`config.mk`:
```
export PLATFORM = ihp-sg13g2
export DESIGN_NAME = q_bank
export DESIGN_NICKNAME = d
export VERILOG_FILES = /design/src/rtl/q_bank.sv
export SDC_FILE = /design/constraint.sdc
export NUM_CORES = 1
export LEC_CHECK = 0
export BUFFER_PORTS_ARGS = -buffer_cell sg13g2_buf_2
export CAP_MARGIN = 20
export CORE_ASPECT_RATIO = 1.1
export CORE_MARGIN = 20
export CORE_UTILIZATION = 39
export DETAILED_ROUTE_END_ITERATION = 6
export GPL_ROUTABILITY_DRIVEN = 0
export GPL_TIMING_DRIVEN = 0
export PLACE_DENSITY = 0.64
export SKIP_LAST_GASP = 1
export SYNTH_ARGS = -nofsm -noshare
export SYNTH_HDL_FRONTEND = slang
export SYNTH_SLANG_ARGS = --single-unit
```
`constraint.sdc`:
```
create_clock -name CLK -period 2.85 [get_ports CLK]
set_input_delay 0.57 -clock CLK [delete_from_list [all_inputs] [get_ports CLK]]
set_output_delay 0.57 -clock CLK [all_outputs]
set_load 0.01 [all_outputs]
```
`src/rtl/q_bank.sv`:
```
// Writable question bank: stores (level, number, answer codes) entries and
// scans from a seed for the first valid, unissued entry of a requested level.
module q_bank #(
  parameter  int DEPTH   = 32,
  parameter  int LVL_W   = 2,
  parameter  int NUM_W   = 10,
  parameter  int FACT_N  = 3,
  parameter  int CODE_W  = 4,
  localparam int IDX_W   = $clog2(DEPTH),
  localparam int FACT_W  = FACT_N * CODE_W,
  localparam int ENTRY_W = LVL_W + NUM_W + FACT_W
) (
  input  logic               CLK,
  input  logic               RST_N,
  input  logic               WE,
  input  logic [IDX_W-1:0]   WADDR,
  input  logic [ENTRY_W-1:0] WDATA,
  input  logic               CLR_USED,
  input  logic               REQ,
  input  logic [LVL_W-1:0]   LEVEL_SEL,
  input  logic               LVL_ANY,
  input  logic [IDX_W-1:0]   SEED,
  output logic               BUSY,
  output logic               VALID,
  output logic               NONE,
  output logic [IDX_W-1:0]   Q_INDEX,
  output logic [LVL_W-1:0]   Q_LEVEL,
  output logic [NUM_W-1:0]   Q_NUM,
  output logic [FACT_W-1:0]  Q_FACT,
  output logic [IDX_W:0]     USED_CNT
);

  typedef enum logic {IDLE, SCAN} state_t;

  localparam logic [IDX_W:0] LAST = (IDX_W+1)'(DEPTH - 1);

  logic [ENTRY_W-1:0] mem [DEPTH];

  state_t             state_q, state_d;
  logic [DEPTH-1:0]   vld_q, vld_d;
  logic [DEPTH-1:0]   used_q, used_d;
  logic [IDX_W-1:0]   ptr_q, ptr_d;
  logic [IDX_W:0]     cnt_q, cnt_d;
  logic [LVL_W-1:0]   lvl_q, lvl_d;
  logic               any_q, any_d;
  logic               valid_q, valid_d;
  logic               none_q, none_d;
  logic [IDX_W-1:0]   qidx_q, qidx_d;
  logic [LVL_W-1:0]   qlvl_q, qlvl_d;
  logic [NUM_W-1:0]   qnum_q, qnum_d;
  logic [FACT_W-1:0]  qfact_q, qfact_d;
  logic [IDX_W:0]     ucnt_q, ucnt_d;

  logic [ENTRY_W-1:0] ent;
  logic [LVL_W-1:0]   ent_lvl;
  logic [NUM_W-1:0]   ent_num;
  logic [FACT_W-1:0]  ent_fact;
  logic               hit;

  // Read sees pre-edge contents, so a same-edge write is judged on old data
  assign ent      = mem[ptr_q];
  assign ent_lvl  = ent[ENTRY_W-1 -: LVL_W];
  assign ent_num  = ent[FACT_W +: NUM_W];
  assign ent_fact = ent[FACT_W-1:0];
  assign hit      = vld_q[ptr_q] && !used_q[ptr_q] &&
                    (any_q || ent_lvl == lvl_q);

  always_comb begin
    state_d = state_q;
    vld_d   = vld_q;
    used_d  = used_q;
    ptr_d   = ptr_q;
    cnt_d   = cnt_q;
    lvl_d   = lvl_q;
    any_d   = any_q;
    valid_d = 1'b0;
    none_d  = 1'b0;
    qidx_d  = qidx_q;
    qlvl_d  = qlvl_q;
    qnum_d  = qnum_q;
    qfact_d = qfact_q;
    unique case (state_q)
      IDLE: begin
        if (REQ) begin
          lvl_d   = LEVEL_SEL;
          any_d   = LVL_ANY;
          ptr_d   = SEED;
          cnt_d   = '0;
          state_d = SCAN;
        end
      end
      SCAN: begin
        if (hit) begin
          qidx_d        = ptr_q;
          qlvl_d        = ent_lvl;
          qnum_d        = ent_num;
          qfact_d       = ent_fact;
          used_d[ptr_q] = 1'b1;
          valid_d       = 1'b1;
          state_d       = IDLE;
        end else begin
          ptr_d = ptr_q + IDX_W'(1);
          cnt_d = cnt_q + (IDX_W+1)'(1);
          if (cnt_q == LAST) begin
            none_d  = 1'b1;
            state_d = IDLE;
          end
        end
      end
    endcase
    if (WE) begin
      vld_d[WADDR]  = 1'b1;
      used_d[WADDR] = 1'b0;
    end
    // Clear has priority over a coinciding hit
    if (CLR_USED) used_d = '0;
  end

  always_comb begin
    ucnt_d = '0;
    for (int i = 0; i < DEPTH; i++)
      ucnt_d = ucnt_d + (IDX_W+1)'(used_q[i]);
  end

  always_ff @(posedge CLK) begin
    if (WE) mem[WADDR] <= WDATA;
  end

  always_ff @(posedge CLK or negedge RST_N) begin
    if (!RST_N) begin
      state_q <= IDLE;
      vld_q   <= '0;
      used_q  <= '0;
      ptr_q   <= '0;
      cnt_q   <= '0;
      lvl_q   <= '0;
      any_q   <= 1'b0;
      valid_q <= 1'b0;
      none_q  <= 1'b0;
      qidx_q  <= '0;
      qlvl_q  <= '0;
      qnum_q  <= '0;
      qfact_q <= '0;
      ucnt_q  <= '0;
    end else begin
      state_q <= state_d;
      vld_q   <= vld_d;
      used_q  <= used_d;
      ptr_q   <= ptr_d;
      cnt_q   <= cnt_d;
      lvl_q   <= lvl_d;
      any_q   <= any_d;
      valid_q <= valid_d;
      none_q  <= none_d;
      qidx_q  <= qidx_d;
      qlvl_q  <= qlvl_d;
      qnum_q  <= qnum_d;
      qfact_q <= qfact_d;
      ucnt_q  <= ucnt_d;
    end
  end

  assign BUSY     = (state_q == SCAN);
  assign VALID    = valid_q;
  assign NONE     = none_q;
  assign Q_INDEX  = qidx_q;
  assign Q_LEVEL  = qlvl_q;
  assign Q_NUM    = qnum_q;
  assign Q_FACT   = qfact_q;
  assign USED_CNT = ucnt_q;

endmodule

```
`ihp-sg13g2_excerpts/config.mk`:
```
# Excerpt of ihp-sg13g2/config.mk
# A value set with ?= is a default, which the design's own settings replace.
export DONT_USE_CELLS += \
sg13g2_lgcp_1 \
sg13g2_sighold \
sg13g2_slgcp_1 \
sg13g2_dfrbp_2
export CORE_MARGIN ?= 17.5
export PLACE_DENSITY ?= 0.65
export MIN_ROUTING_LAYER    ?= Metal2
export MAX_ROUTING_LAYER    ?= Metal5
```
`ihp-sg13g2_excerpts/tech.lef`:
```
# Excerpt of ihp-sg13g2/lef/sg13g2_tech.lef
LAYER Metal1
  TYPE ROUTING ;
  DIRECTION HORIZONTAL ;
  PITCH 0.42 ;
  WIDTH 0.16 ;
END Metal1
LAYER Metal2
  TYPE ROUTING ;
  DIRECTION VERTICAL ;
  PITCH 0.48 ;
  WIDTH 0.20 ;
END Metal2
LAYER Metal3
  TYPE ROUTING ;
  DIRECTION HORIZONTAL ;
  PITCH 0.42 ;
  WIDTH 0.20 ;
END Metal3
LAYER Metal4
  TYPE ROUTING ;
  DIRECTION VERTICAL ;
  PITCH 0.48 ;
  WIDTH 0.20 ;
END Metal4
LAYER Metal5
  TYPE ROUTING ;
  DIRECTION HORIZONTAL ;
  PITCH 0.42 ;
  WIDTH 0.20 ;
END Metal5
# Excerpt of ihp-sg13g2/lef/sg13g2_stdcell.lef
SITE CoreSite
  CLASS CORE ;
  SIZE 0.48 BY 3.78 ;
END CoreSite
```
`ihp-sg13g2_excerpts/setRC.tcl`:
```
# Excerpt of ihp-sg13g2/setRC.tcl
# kohm/um and pF/um, for estimates until the routed wires are extracted.
set_layer_rc -layer Metal2 -resistance 2.53519E-03 -capacitance 1.69121E-04
set_layer_rc -layer Metal3 -resistance 1.54329E-03 -capacitance 1.82832E-04
set_layer_rc -layer Metal4 -resistance 6.31424E-04 -capacitance 1.66454E-04
set_layer_rc -layer Metal5 -resistance 6.84051E-04 -capacitance 8.57431E-05
set_wire_rc -signal -resistance 2.07259E-03 -capacitance 1.73072E-04
set_wire_rc -clock -resistance 2.48603E-03 -capacitance 1.44812E-04
```
`ihp-sg13g2_excerpts/cells.lib`:
```
/* Excerpt of the cell library that the flow read, with its values unchanged. It holds, for a
   selection of cell families, the type with the most total area after synthesis. It also covers
   part of the worst setup path after layout. Some of that path's arcs have their delay table, with
   only the index points near the path's slews and loads. Where several tables fit an arc's edges,
   the slowest sets its delay; tables that set no delay on this path are left out. Other cells,
   attributes and tables are omitted. */
/* ihp-sg13g2/lib/sg13g2_stdcell_typ_1p20V_25C.lib */
library (sg13g2_stdcell_typ_1p20V_25C) {
  delay_model : table_lookup;
  capacitive_load_unit (1,pf);
  leakage_power_unit : "1pW";
  time_unit : "1ns";
  voltage_unit : "1V";
  input_threshold_pct_fall : 50;
  input_threshold_pct_rise : 50;
  nom_temperature : 25;
  nom_voltage : 1.2;
  output_threshold_pct_fall : 50;
  output_threshold_pct_rise : 50;
  slew_lower_threshold_pct_fall : 20;
  slew_lower_threshold_pct_rise : 20;
  slew_upper_threshold_pct_fall : 80;
  slew_upper_threshold_pct_rise : 80;
  operating_conditions (sg13g2_stdcell_typ_1p20V_25C) {
    process : 1;
    temperature : 25;
    voltage : 1.2;
  }
  lu_table_template (TIMING_DELAY_7x7ds1) {
    variable_1 : input_net_transition;
    variable_2 : total_output_net_capacitance;
  }
  cell (sg13g2_a22oi_1) {
    area : 10.8486;
    cell_leakage_power : 138.865;
    pin (Y) {
      direction : "output";
      function : "!((A1*A2)+(B1*B2))";
      max_capacitance : 0.3;
      timing () {
        related_pin : "A2";
        timing_sense : negative_unate;
        timing_type : combinational;
        when : "(A1 * B1)";
        cell_rise (TIMING_DELAY_7x7ds1) {
          index_1 ("0.0186, 0.0966");
          index_2 ("0.001, 0.0234, 0.039");
          values ( \
            "0.0613914, 0.19217, 0.281642", \
            "0.0914372, 0.225951, 0.315976" \
          );
        }
      }
    }
    pin (A1) {
      direction : "input";
      capacitance : 0.00310361;
      rise_capacitance : 0.00308057;
      fall_capacitance : 0.00312665;
    }
    pin (A2) {
      direction : "input";
      capacitance : 0.00309569;
      rise_capacitance : 0.00314706;
      fall_capacitance : 0.00304433;
    }
    pin (B1) {
      direction : "input";
      capacitance : 0.00303787;
      rise_capacitance : 0.00317505;
      fall_capacitance : 0.0029007;
    }
    pin (B2) {
      direction : "input";
      capacitance : 0.00301539;
      rise_capacitance : 0.00307879;
      fall_capacitance : 0.002952;
    }
  }
  cell (sg13g2_buf_1) {
    area : 7.2576;
    cell_leakage_power : 110.317;
    pin (X) {
      direction : "output";
      function : "A";
      max_capacitance : 0.3;
    }
    pin (A) {
      direction : "input";
      capacitance : 0.00226339;
      rise_capacitance : 0.00229273;
      fall_capacitance : 0.00223405;
    }
  }
  cell (sg13g2_buf_2) {
    area : 9.072;
    pin (X) {
      direction : "output";
      function : "A";
      max_capacitance : 0.6;
      timing () {
        related_pin : "A";
        timing_sense : positive_unate;
        timing_type : combinational;
        cell_rise (TIMING_DELAY_7x7ds1) {
          index_1 ("0.0966, 0.174");
          index_2 ("0.0468, 0.078, 0.1296");
          values ( \
            "0.164723, 0.20844, 0.280341", \
            "0.190429, 0.234213, 0.306203" \
          );
        }
      }
    }
    pin (A) {
      direction : "input";
      capacitance : 0.00261926;
      rise_capacitance : 0.002663;
      fall_capacitance : 0.00257552;
    }
  }
  cell (sg13g2_dfrbpq_1) {
    area : 48.9888;
    cell_leakage_power : 510.516;
    pin (Q) {
      direction : "output";
      function : "IQ";
      max_capacitance : 0.3;
      timing () {
        related_pin : "CLK";
        timing_sense : non_unate;
        timing_type : rising_edge;
        cell_rise (TIMING_DELAY_7x7ds1) {
          index_1 ("0.0186, 0.0966");
          index_2 ("0.001, 0.0234");
          values ( \
            "0.156312, 0.221556", \
            "0.193883, 0.259702" \
          );
        }
      }
    }
    pin (CLK) {
      direction : "input";
      capacitance : 0.00276968;
      rise_capacitance : 0.00296935;
      fall_capacitance : 0.00253673;
    }
    pin (D) {
      direction : "input";
      capacitance : 0.00141962;
      rise_capacitance : 0.00140953;
      fall_capacitance : 0.00142972;
    }
    pin (RESET_B) {
      direction : "input";
      capacitance : 0.00508666;
      rise_capacitance : 0.00509659;
      fall_capacitance : 0.00507838;
    }
    ff (IQ,IQN) {
      clear : "RESET_B'";
      clocked_on : "CLK";
      next_state : "D";
    }
  }
  cell (sg13g2_mux2_1) {
    area : 18.144;
    cell_leakage_power : 246.339;
    pin (X) {
      direction : "output";
      function : "(!S*A0)+(S*A1)";
      max_capacitance : 0.3;
      timing () {
        related_pin : "A0";
        timing_sense : positive_unate;
        timing_type : combinational;
        cell_fall (TIMING_DELAY_7x7ds1) {
          index_1 ("0.0966, 0.174, 0.3294, 0.6408");
          index_2 ("0.001, 0.0234, 0.039");
          values ( \
            "0.128783, 0.204304, 0.241968", \
            "0.152721, 0.23051, 0.268471", \
            "0.188436, 0.271403, 0.310242", \
            "0.238917, 0.332161, 0.371955" \
          );
        }
      }
    }
    pin (A0) {
      direction : "input";
      capacitance : 0.00278055;
      rise_capacitance : 0.00282301;
      fall_capacitance : 0.00273808;
    }
    pin (A1) {
      direction : "input";
      capacitance : 0.00288461;
      rise_capacitance : 0.0029269;
      fall_capacitance : 0.00284232;
    }
    pin (S) {
      direction : "input";
      capacitance : 0.00505031;
      rise_capacitance : 0.00509659;
      fall_capacitance : 0.00500403;
    }
  }
}
```
=== After elaboration in Yosys (flattened, before gate mapping) ===
Memories as Yosys holds them, arrays and structs flattened.
Index checks and enable logic that the tools add are counted.

* Flip-flop bits (word level): 116
* Memory bits (writable): 768
* Input bits: 42
* Output and inout bits: 38
* Logic and storage cells: 99
* Memories: 1

* Add/subtract/negate cells: 33
* Magnitude comparators: 4
* Equality and inequality tests: 4
* Mux-type cells: 29
* Bitwise operators: 5
* Reduce and logical (&&, ||, !) cells: 9

{| class="wikitable"
|+ Memories
! memory !! words !! bits a word !! read ports !! clocked after memory_dff !! wr ports !! line !! RTL
|-
| mem || 32 || 24 || 1 || 0 || 1 || 37 || <nowiki>logic [ENTRY_W-1:0] mem [DEPTH];</nowiki>
|}

{| class="wikitable"
|+ Operators with widths
! kind !! count
|-
| $add 6x1->6 || 26
|-
| $mux 32 || 4
|-
| $or 32x32->32 || 2
|-
| $and 32x32->32 || 1
|-
| $not 32->32 || 1
|-
| $mux 1 || 14
|-
| $lt 5x6->1 const B || 2
|-
| $mux 6 || 2
|-
| $pmux 6 s2 || 1
|-
| $bmux 1 s5 || 2
|-
| $demux 1 s5 || 2
|-
| $ge 5x1->1 const B || 2
|-
| $mux 5 || 2
|-
| $pmux 5 s2 || 1
|-
| $add 5x1->6 || 1
|-
| $add 6x1->6 const B || 1
|-
| $eq 6x5->1 const B || 1
|-
| $reduce_and 2->1 || 3
|-
| $add 4x1->5 || 1
|-
| $add 5x1->5 const B || 1
|-
| $add 3x1->4 || 1
|-
| $logic_and 1x1->1 || 4
|-
| $ne 2x2->1 const B || 2
|-
| $add 2x1->3 || 1
|-
| other kinds (6) || 6
|}

=== Longest topological paths before layout ===
* Depth in word-level cells: 31
* Gate-level depth with buffers: 20

=== Worst setup path after synthesis ===
OpenSTA, ideal clock, no wires.

* Path kind: reg2reg
* Start point: reg used_q[25]
* End point: reg ucnt_q[4], in the netlist USED_CNT[4]
* Arrival: 2.438 ns
* Data required time: 2.712 ns
* Setup slack: 0.274 ns
* Stages on the path, launching flop included: 19
* Period minus slack after synthesis: 2.576 ns
* Path through: dfrbpq_1 buf_16 xnor2_1 buf_8 xor2_1 xnor2_1 xnor2_1 xnor2_1 xnor2_1 buf_8 mux2_2 nor4_1 xnor2_1 buf_8 a21oi_2 a21oi_2 a21o_2 a21o_1 a221oi_1

* Cells in the longest elaborated chain, start to end: 7

{| class="wikitable"
|+ Ends and longest elaborated chain
! element !! line !! RTL
|-
| start: declaration || 41 || <nowiki>logic [DEPTH-1:0] used_q, used_d;</nowiki>
|-
| start signal: assignment || 148 || <nowiki>used_q <= used_d;</nowiki>
|-
| $add 6x1->6 (7 in a row) || 122 || <nowiki>ucnt_d = ucnt_d + (IDX_W+1)'(used_q[i]);</nowiki>
|-
| via ucnt_d[4] || 52 || <nowiki>logic [IDX_W:0] ucnt_q, ucnt_d;</nowiki>
|-
| end signal: assignment || 159 || <nowiki>ucnt_q <= ucnt_d;</nowiki>
|-
| end: declaration || 52 ||
|}

The timed path passes the listed nets, and every way through them passes these cells.
A chain may end at the register's enable or synchronous reset.

=== Final worst setup path ===
* Start point: reg ptr_q[1]
* End point: reg qfact_q[10], in the netlist Q_FACT[10]

* Cells in the longest elaborated chain, start to end: 6

{| class="wikitable"
|+ Ends and longest elaborated chain
! element !! line !! RTL
|-
| start: declaration || 42 || <nowiki>logic [IDX_W-1:0] ptr_q, ptr_d;</nowiki>
|-
| start signal: assignment || 149 || <nowiki>ptr_q <= ptr_d;</nowiki>
|-
| parallel branches: the longest is 6 deep, another holds $mem_v2 32x24 || - ||
|-
| end signal: assignment || 158 || <nowiki>qfact_q <= qfact_d;</nowiki>
|-
| end: declaration || 51 || <nowiki>logic [FACT_W-1:0] qfact_q, qfact_d;</nowiki>
|}

Several ways; the timed one is not identified. The select of a mux whose other input is x is not followed.

=== Use of the excerpt's cells after synthesis ===
{| class="wikitable"
|+ Instances and area
! library cell !! count !! area of all instances (um2)
|-
| dfrbpq_1 || 884 || 43306.1
|-
| mux2_1 || 804 || 14587.8
|-
| buf_1 || 331 || 2402.3
|-
| a22oi_1 || 115 || 1247.6
|-
| buf_2 || 10 || 90.7
|-
| types not in the excerpt (34) || 721 || 13145.3
|-
| all cells || 2865 || 74779.8
|}

=== Worst setup path after layout, arc by arc ===
Loads are pin plus wire capacitance. Wire resistance can move a delay away from a plain table lookup.

* Path kind: reg2reg
* Launch clock arrival: 0.3559 ns

{| class="wikitable"
|+ Arcs
! library cell !! pins !! transitions !! wire delay to the input (ns) !! slew at the input (ns) !! load capacitance (pF) !! cell delay (ns) !! output arrival (ns)
|-
| dfrbpq_1 || CLK -> Q || rise -> rise || 0.0000 || 0.0245 || 0.0024 || 0.1634 || 0.5193
|-
| buf_1 || A -> X || rise -> rise || 0.0000 || 0.0224 || 0.0197 || 0.1060 || 0.6253
|-
| buf_1 || A -> X || rise -> rise || 0.0003 || 0.0877 || 0.0270 || 0.1549 || 0.7805
|-
| buf_2 || A -> X || rise -> rise || 0.0002 || 0.1161 || 0.0779 || 0.2117 || 0.9924
|-
| buf_1 || A -> X || rise -> rise || 0.0035 || 0.1650 || 0.0326 || 0.1936 || 1.1895
|-
| buf_4 || A -> X || rise -> rise || 0.0002 || 0.1389 || 0.0924 || 0.2022 || 1.3919
|-
| buf_1 || A -> X || rise -> rise || 0.0058 || 0.1100 || 0.0516 || 0.2308 || 1.6284
|-
| buf_1 || A -> X || rise -> rise || 0.0017 || 0.2146 || 0.0587 || 0.2763 || 1.9064
|-
| buf_4 || A -> X || rise -> rise || 0.0014 || 0.2436 || 0.1219 || 0.2596 || 2.1674
|-
| mux4_1 || S1 -> X || rise -> fall || 0.0012 || 0.1349 || 0.0073 || 0.1746 || 2.3432
|-
| a22oi_1 || A2 -> Y || fall -> rise || 0.0001 || 0.0551 || 0.0222 || 0.2007 || 2.5440
|-
| nand4_1 || A -> Y || rise -> fall || 0.0007 || 0.2670 || 0.0213 || 0.3174 || 2.8621
|-
| mux2_1 || A0 -> X || fall -> fall || 0.0007 || 0.2910 || 0.0017 || 0.1822 || 3.0449
|}

* Arrival: 3.0450 ns
* Data required time: 3.0880 ns
* Setup slack: 0.0431 ns

==> impl_metrics.yaml <==
status:
  status: "complete, but fails checks"
  violations: "max-fanout violations"
die:
  die_h_um: 499
  die_w_um: 458
  pin_count: 80
  core_area_um2: 189000
  start_util_pct: 39.5
  row_count: 120
  die_area_um2: 228000
  nWellTaps: 0
routing:
  dr.pass1.iters: 6
  drc_errors: 0
  finalWirelength_mm: 192
  initialDrtViolationCount: 1853
  viasPerCell: 6.59
  postRouteAntennaNets: 0
  vias: 26800
  routedWlPerCell_um: 47.3
logic_synthesis:
  synth-seq-cells: 884
  syn_avg_cell_area_um2: 26.1
  syn-cell-area_um2: 74800
  syn_inst: 2865
  synth_cell_type_count: 39
  yosysWarnings: 1
  synth-seq-area-share_pct: 57.9
timing:
  rsz0062_at_grt: "yes"
  drv_fanout: 2
  worst_slew_pin_slew_ps: 600
  worst_slack_ps: 43.1
  max_freq_mhz: 356
  finClkSkew_ps: 9.54
  finalSetupTns_ps: 0
  hold_viol_final: 0
  slew_violations: 0
  setup_viol: 0
  min_period_ps: 2810
  final.period_utilization_pct: 98.5
  fin_hold_ws_ps: 283
  max_slew_margin_pct: 76.1
clocking:
  htree_levels: 4
  clock_path_buffers: 3
  cts_made_buffers: 128
  tritoncts: "built"
  clkSinkCount: 884
  clock-root-buffer: "buf_16"
  clock_latency_ps: 360
  path_clk_slew_ps: 30
cells_and_area:
  area_growth_pct: 18.9
  finalNetCount: 4104
  final_core_util_pct: 47.0
  fillers: 10200
  drive_gt1_share_pct: 7.43
worst_setup_path:
  criticalPathCategory: "flip-flop to flip-flop"
  startpoint_type: "flip-flop"
  endpoint_kind: "flip-flop"
  cp_data_required_time_ps: 3090
  cp_num_buf_inv: 8
  crit_path_top_delay_cell: "nand4_1"
  arrival_ps: 3040
  cp_max_fo: 8
  crit_chain: "buf_1 > buf_1 > buf_2 > buf_1 > buf_4 > buf_1 > buf_1 > buf_4 > mux4_1 > a22oi_1 > nand4_1 > mux2_1"
  rrSetupSlack_ps: 40
  cp_common_cell: "buf_1"
  slowest_delay_ps: 320
  critical-path-top-delay-family: "buffers and inverters"
global_route:
  grt_max_degree: 17
  track_usage_pct: 10.7
  antenna_found_initial: 2
  grt_pass1_vias: 27600
  gr-total-overflow: 0
  grt_pass1_wl_mm: 262
pwr:
  p_leak_nw: 6890
  ir_drop_mv: 14.7
  powerDensity_nw_per_um2: 472
placement:
  place_ws_ps: -1070
  hpwl_mm: 144
  portBuffers: 50
flow_run:
  max_cap_viol_count: 0
worst_hold_path:
  min_path_type: "flip-flop to flip-flop"
## registers in the layout, summed over array words and instances, names as in the netlist, 5 cells and up
name / cells
used_q: 32
Q_NUM: 10
vld_q: 32
USED_CNT: 6
Q_FACT: 12
mem: 768
ptr_q: 5
cnt_q: 6
Q_INDEX: 5
## timing repair
| item | in CTS | in global routing |
|---|---|---|
| endpoints found under the hold margin | 0 | 0 |
| setup endpoints to repair | 76 | 59 |
| gates resized for setup | 76 | 45 |
| hold buffers | 0 | 0 |
| pin swaps | 4 | 9 |
| setup buffers | 3 | 7 |
## Yosys cell counts, drive strengths merged
cell type | instances | share of area (%)
o21ai | 30 | 0.36
nor4 | 1 | 0.015
nand3b | 2 | 0.034
a221oi | 6 | 0.12
and4 | 5 | 0.097
nand3 | 15 | 0.18
nor2b | 21 | 0.25
dfrbpq | 884 | 58
nand2 | 38 | 0.37
xor2 | 13 | 0.25
tiehi | 1 | 0.0097
buf | 355 | 3.8
a22oi | 115 | 1.7
xnor2 | 44 | 0.85
and2 | 18 | 0.22
nor3 | 45 | 0.55
and3 | 3 | 0.051
a21o | 10 | 0.17
a21oi | 60 | 0.76
nand2b | 17 | 0.21
or3 | 4 | 0.068
mux4 | 208 | 11
inv | 16 | 0.12
nor2 | 74 | 0.72
or2 | 42 | 0.51
nand4 | 28 | 0.41
mux2 | 810 | 20
## path summary, 6_finish.rpt
path / depth (start not counted) / to / from
worst max register to register: 12 / Q_FACT[10] / ptr_q[1]
worst min-delay path: 1 / vld_q[4] / vld_q[4]
worst min register to register: 1 / vld_q[4] / vld_q[4]
max in group asynchronous: 7 / vld_q[22] / RST_N
worst max-delay path: 12 / Q_FACT[10] / ptr_q[1]
min in group asynchronous: 2 / Q_NUM[3] / RST_N
## through the flow
stage / power, W / instances / instance area, um2
floorplan: 0.0277 / 3632 / 80400
global placement: 0.0311 / 3682 / 80800
detailed placement: 0.0315 / 3922 / 82500
CTS: 0.0418 / 4055 / 88600
global route: 0.0431 / 4062 / 88900
finish: 0.0419 / 4065 / 88900
## power breakdown
group | total (W) | internal, W | switching, W
Sequential | 0.0209 | 0.0201 | 0.000828
Clock | 0.0103 | 0.00657 | 0.00369
Combinational | 0.0107 | 0.00550 | 0.00525
Total | 0.0419 | 0.0322 | 0.00977
## worst reg2reg max path: stages, from the launching register on
cell and delay [ps]:
dfrbpq_1 160, buf_1 110, buf_1 160, buf_2 210, buf_1 200, buf_4 200
buf_1 240, buf_1 280, buf_4 260, mux4_1 180, a22oi_1 200, nand4_1 320
mux2_1 180
## per-layer routing
metal | wire [um] | global-route usage (%) | part of all wire (%) | up-vias
Metal5 | 200 | 0.0118 | 0.10 | -
Metal4 | 7420 | 0.694 | 3.9 | 30
Metal3 | 85200 | 17.3 | 44 | 726
Metal2 | 99500 | 25.7 | 52 | 13000
Metal1 | - | - | - | 13000
## cells by family after synthesis
kind of cell / synth area share [%]
mux: 30.3
flops: 57.9
buf+inv: 3.93
simple gates: 3.70
compound gates: 3.09
xor+xnor: 1.11
other cells: 0.00971
## cells in the final DEF (no fill, tap or decap), types with 30 or more instances in the layout
master	n
buf_1	508
tiehi	768
o21ai_1	30
a21oi_1	54
or2_1	40
xnor2_1	44
nor2_1	72
nand2_1	37
nor3_1	43
mux2_1	804
mux4_1	208
buf_16	131
buf_4	33
a22oi_1	115
dfrbpq_1	884
buf_2	96
## final cells by class
type,count,area [um2],area share [%]
diodes,3,16.3,0.0184
plain buffers,355,2890,3.25
clock buffers,129,5850,6.58
clock inverters,1,10.9,0.0122
inverters,16,88.9,0.100
multi-input cells,1609,28600,32.1
flip-flops and latches,884,43300,48.7
tie cells,768,5570,6.27
repair buffers,300,2620,2.94
Power figures use the tool's default switching activity.
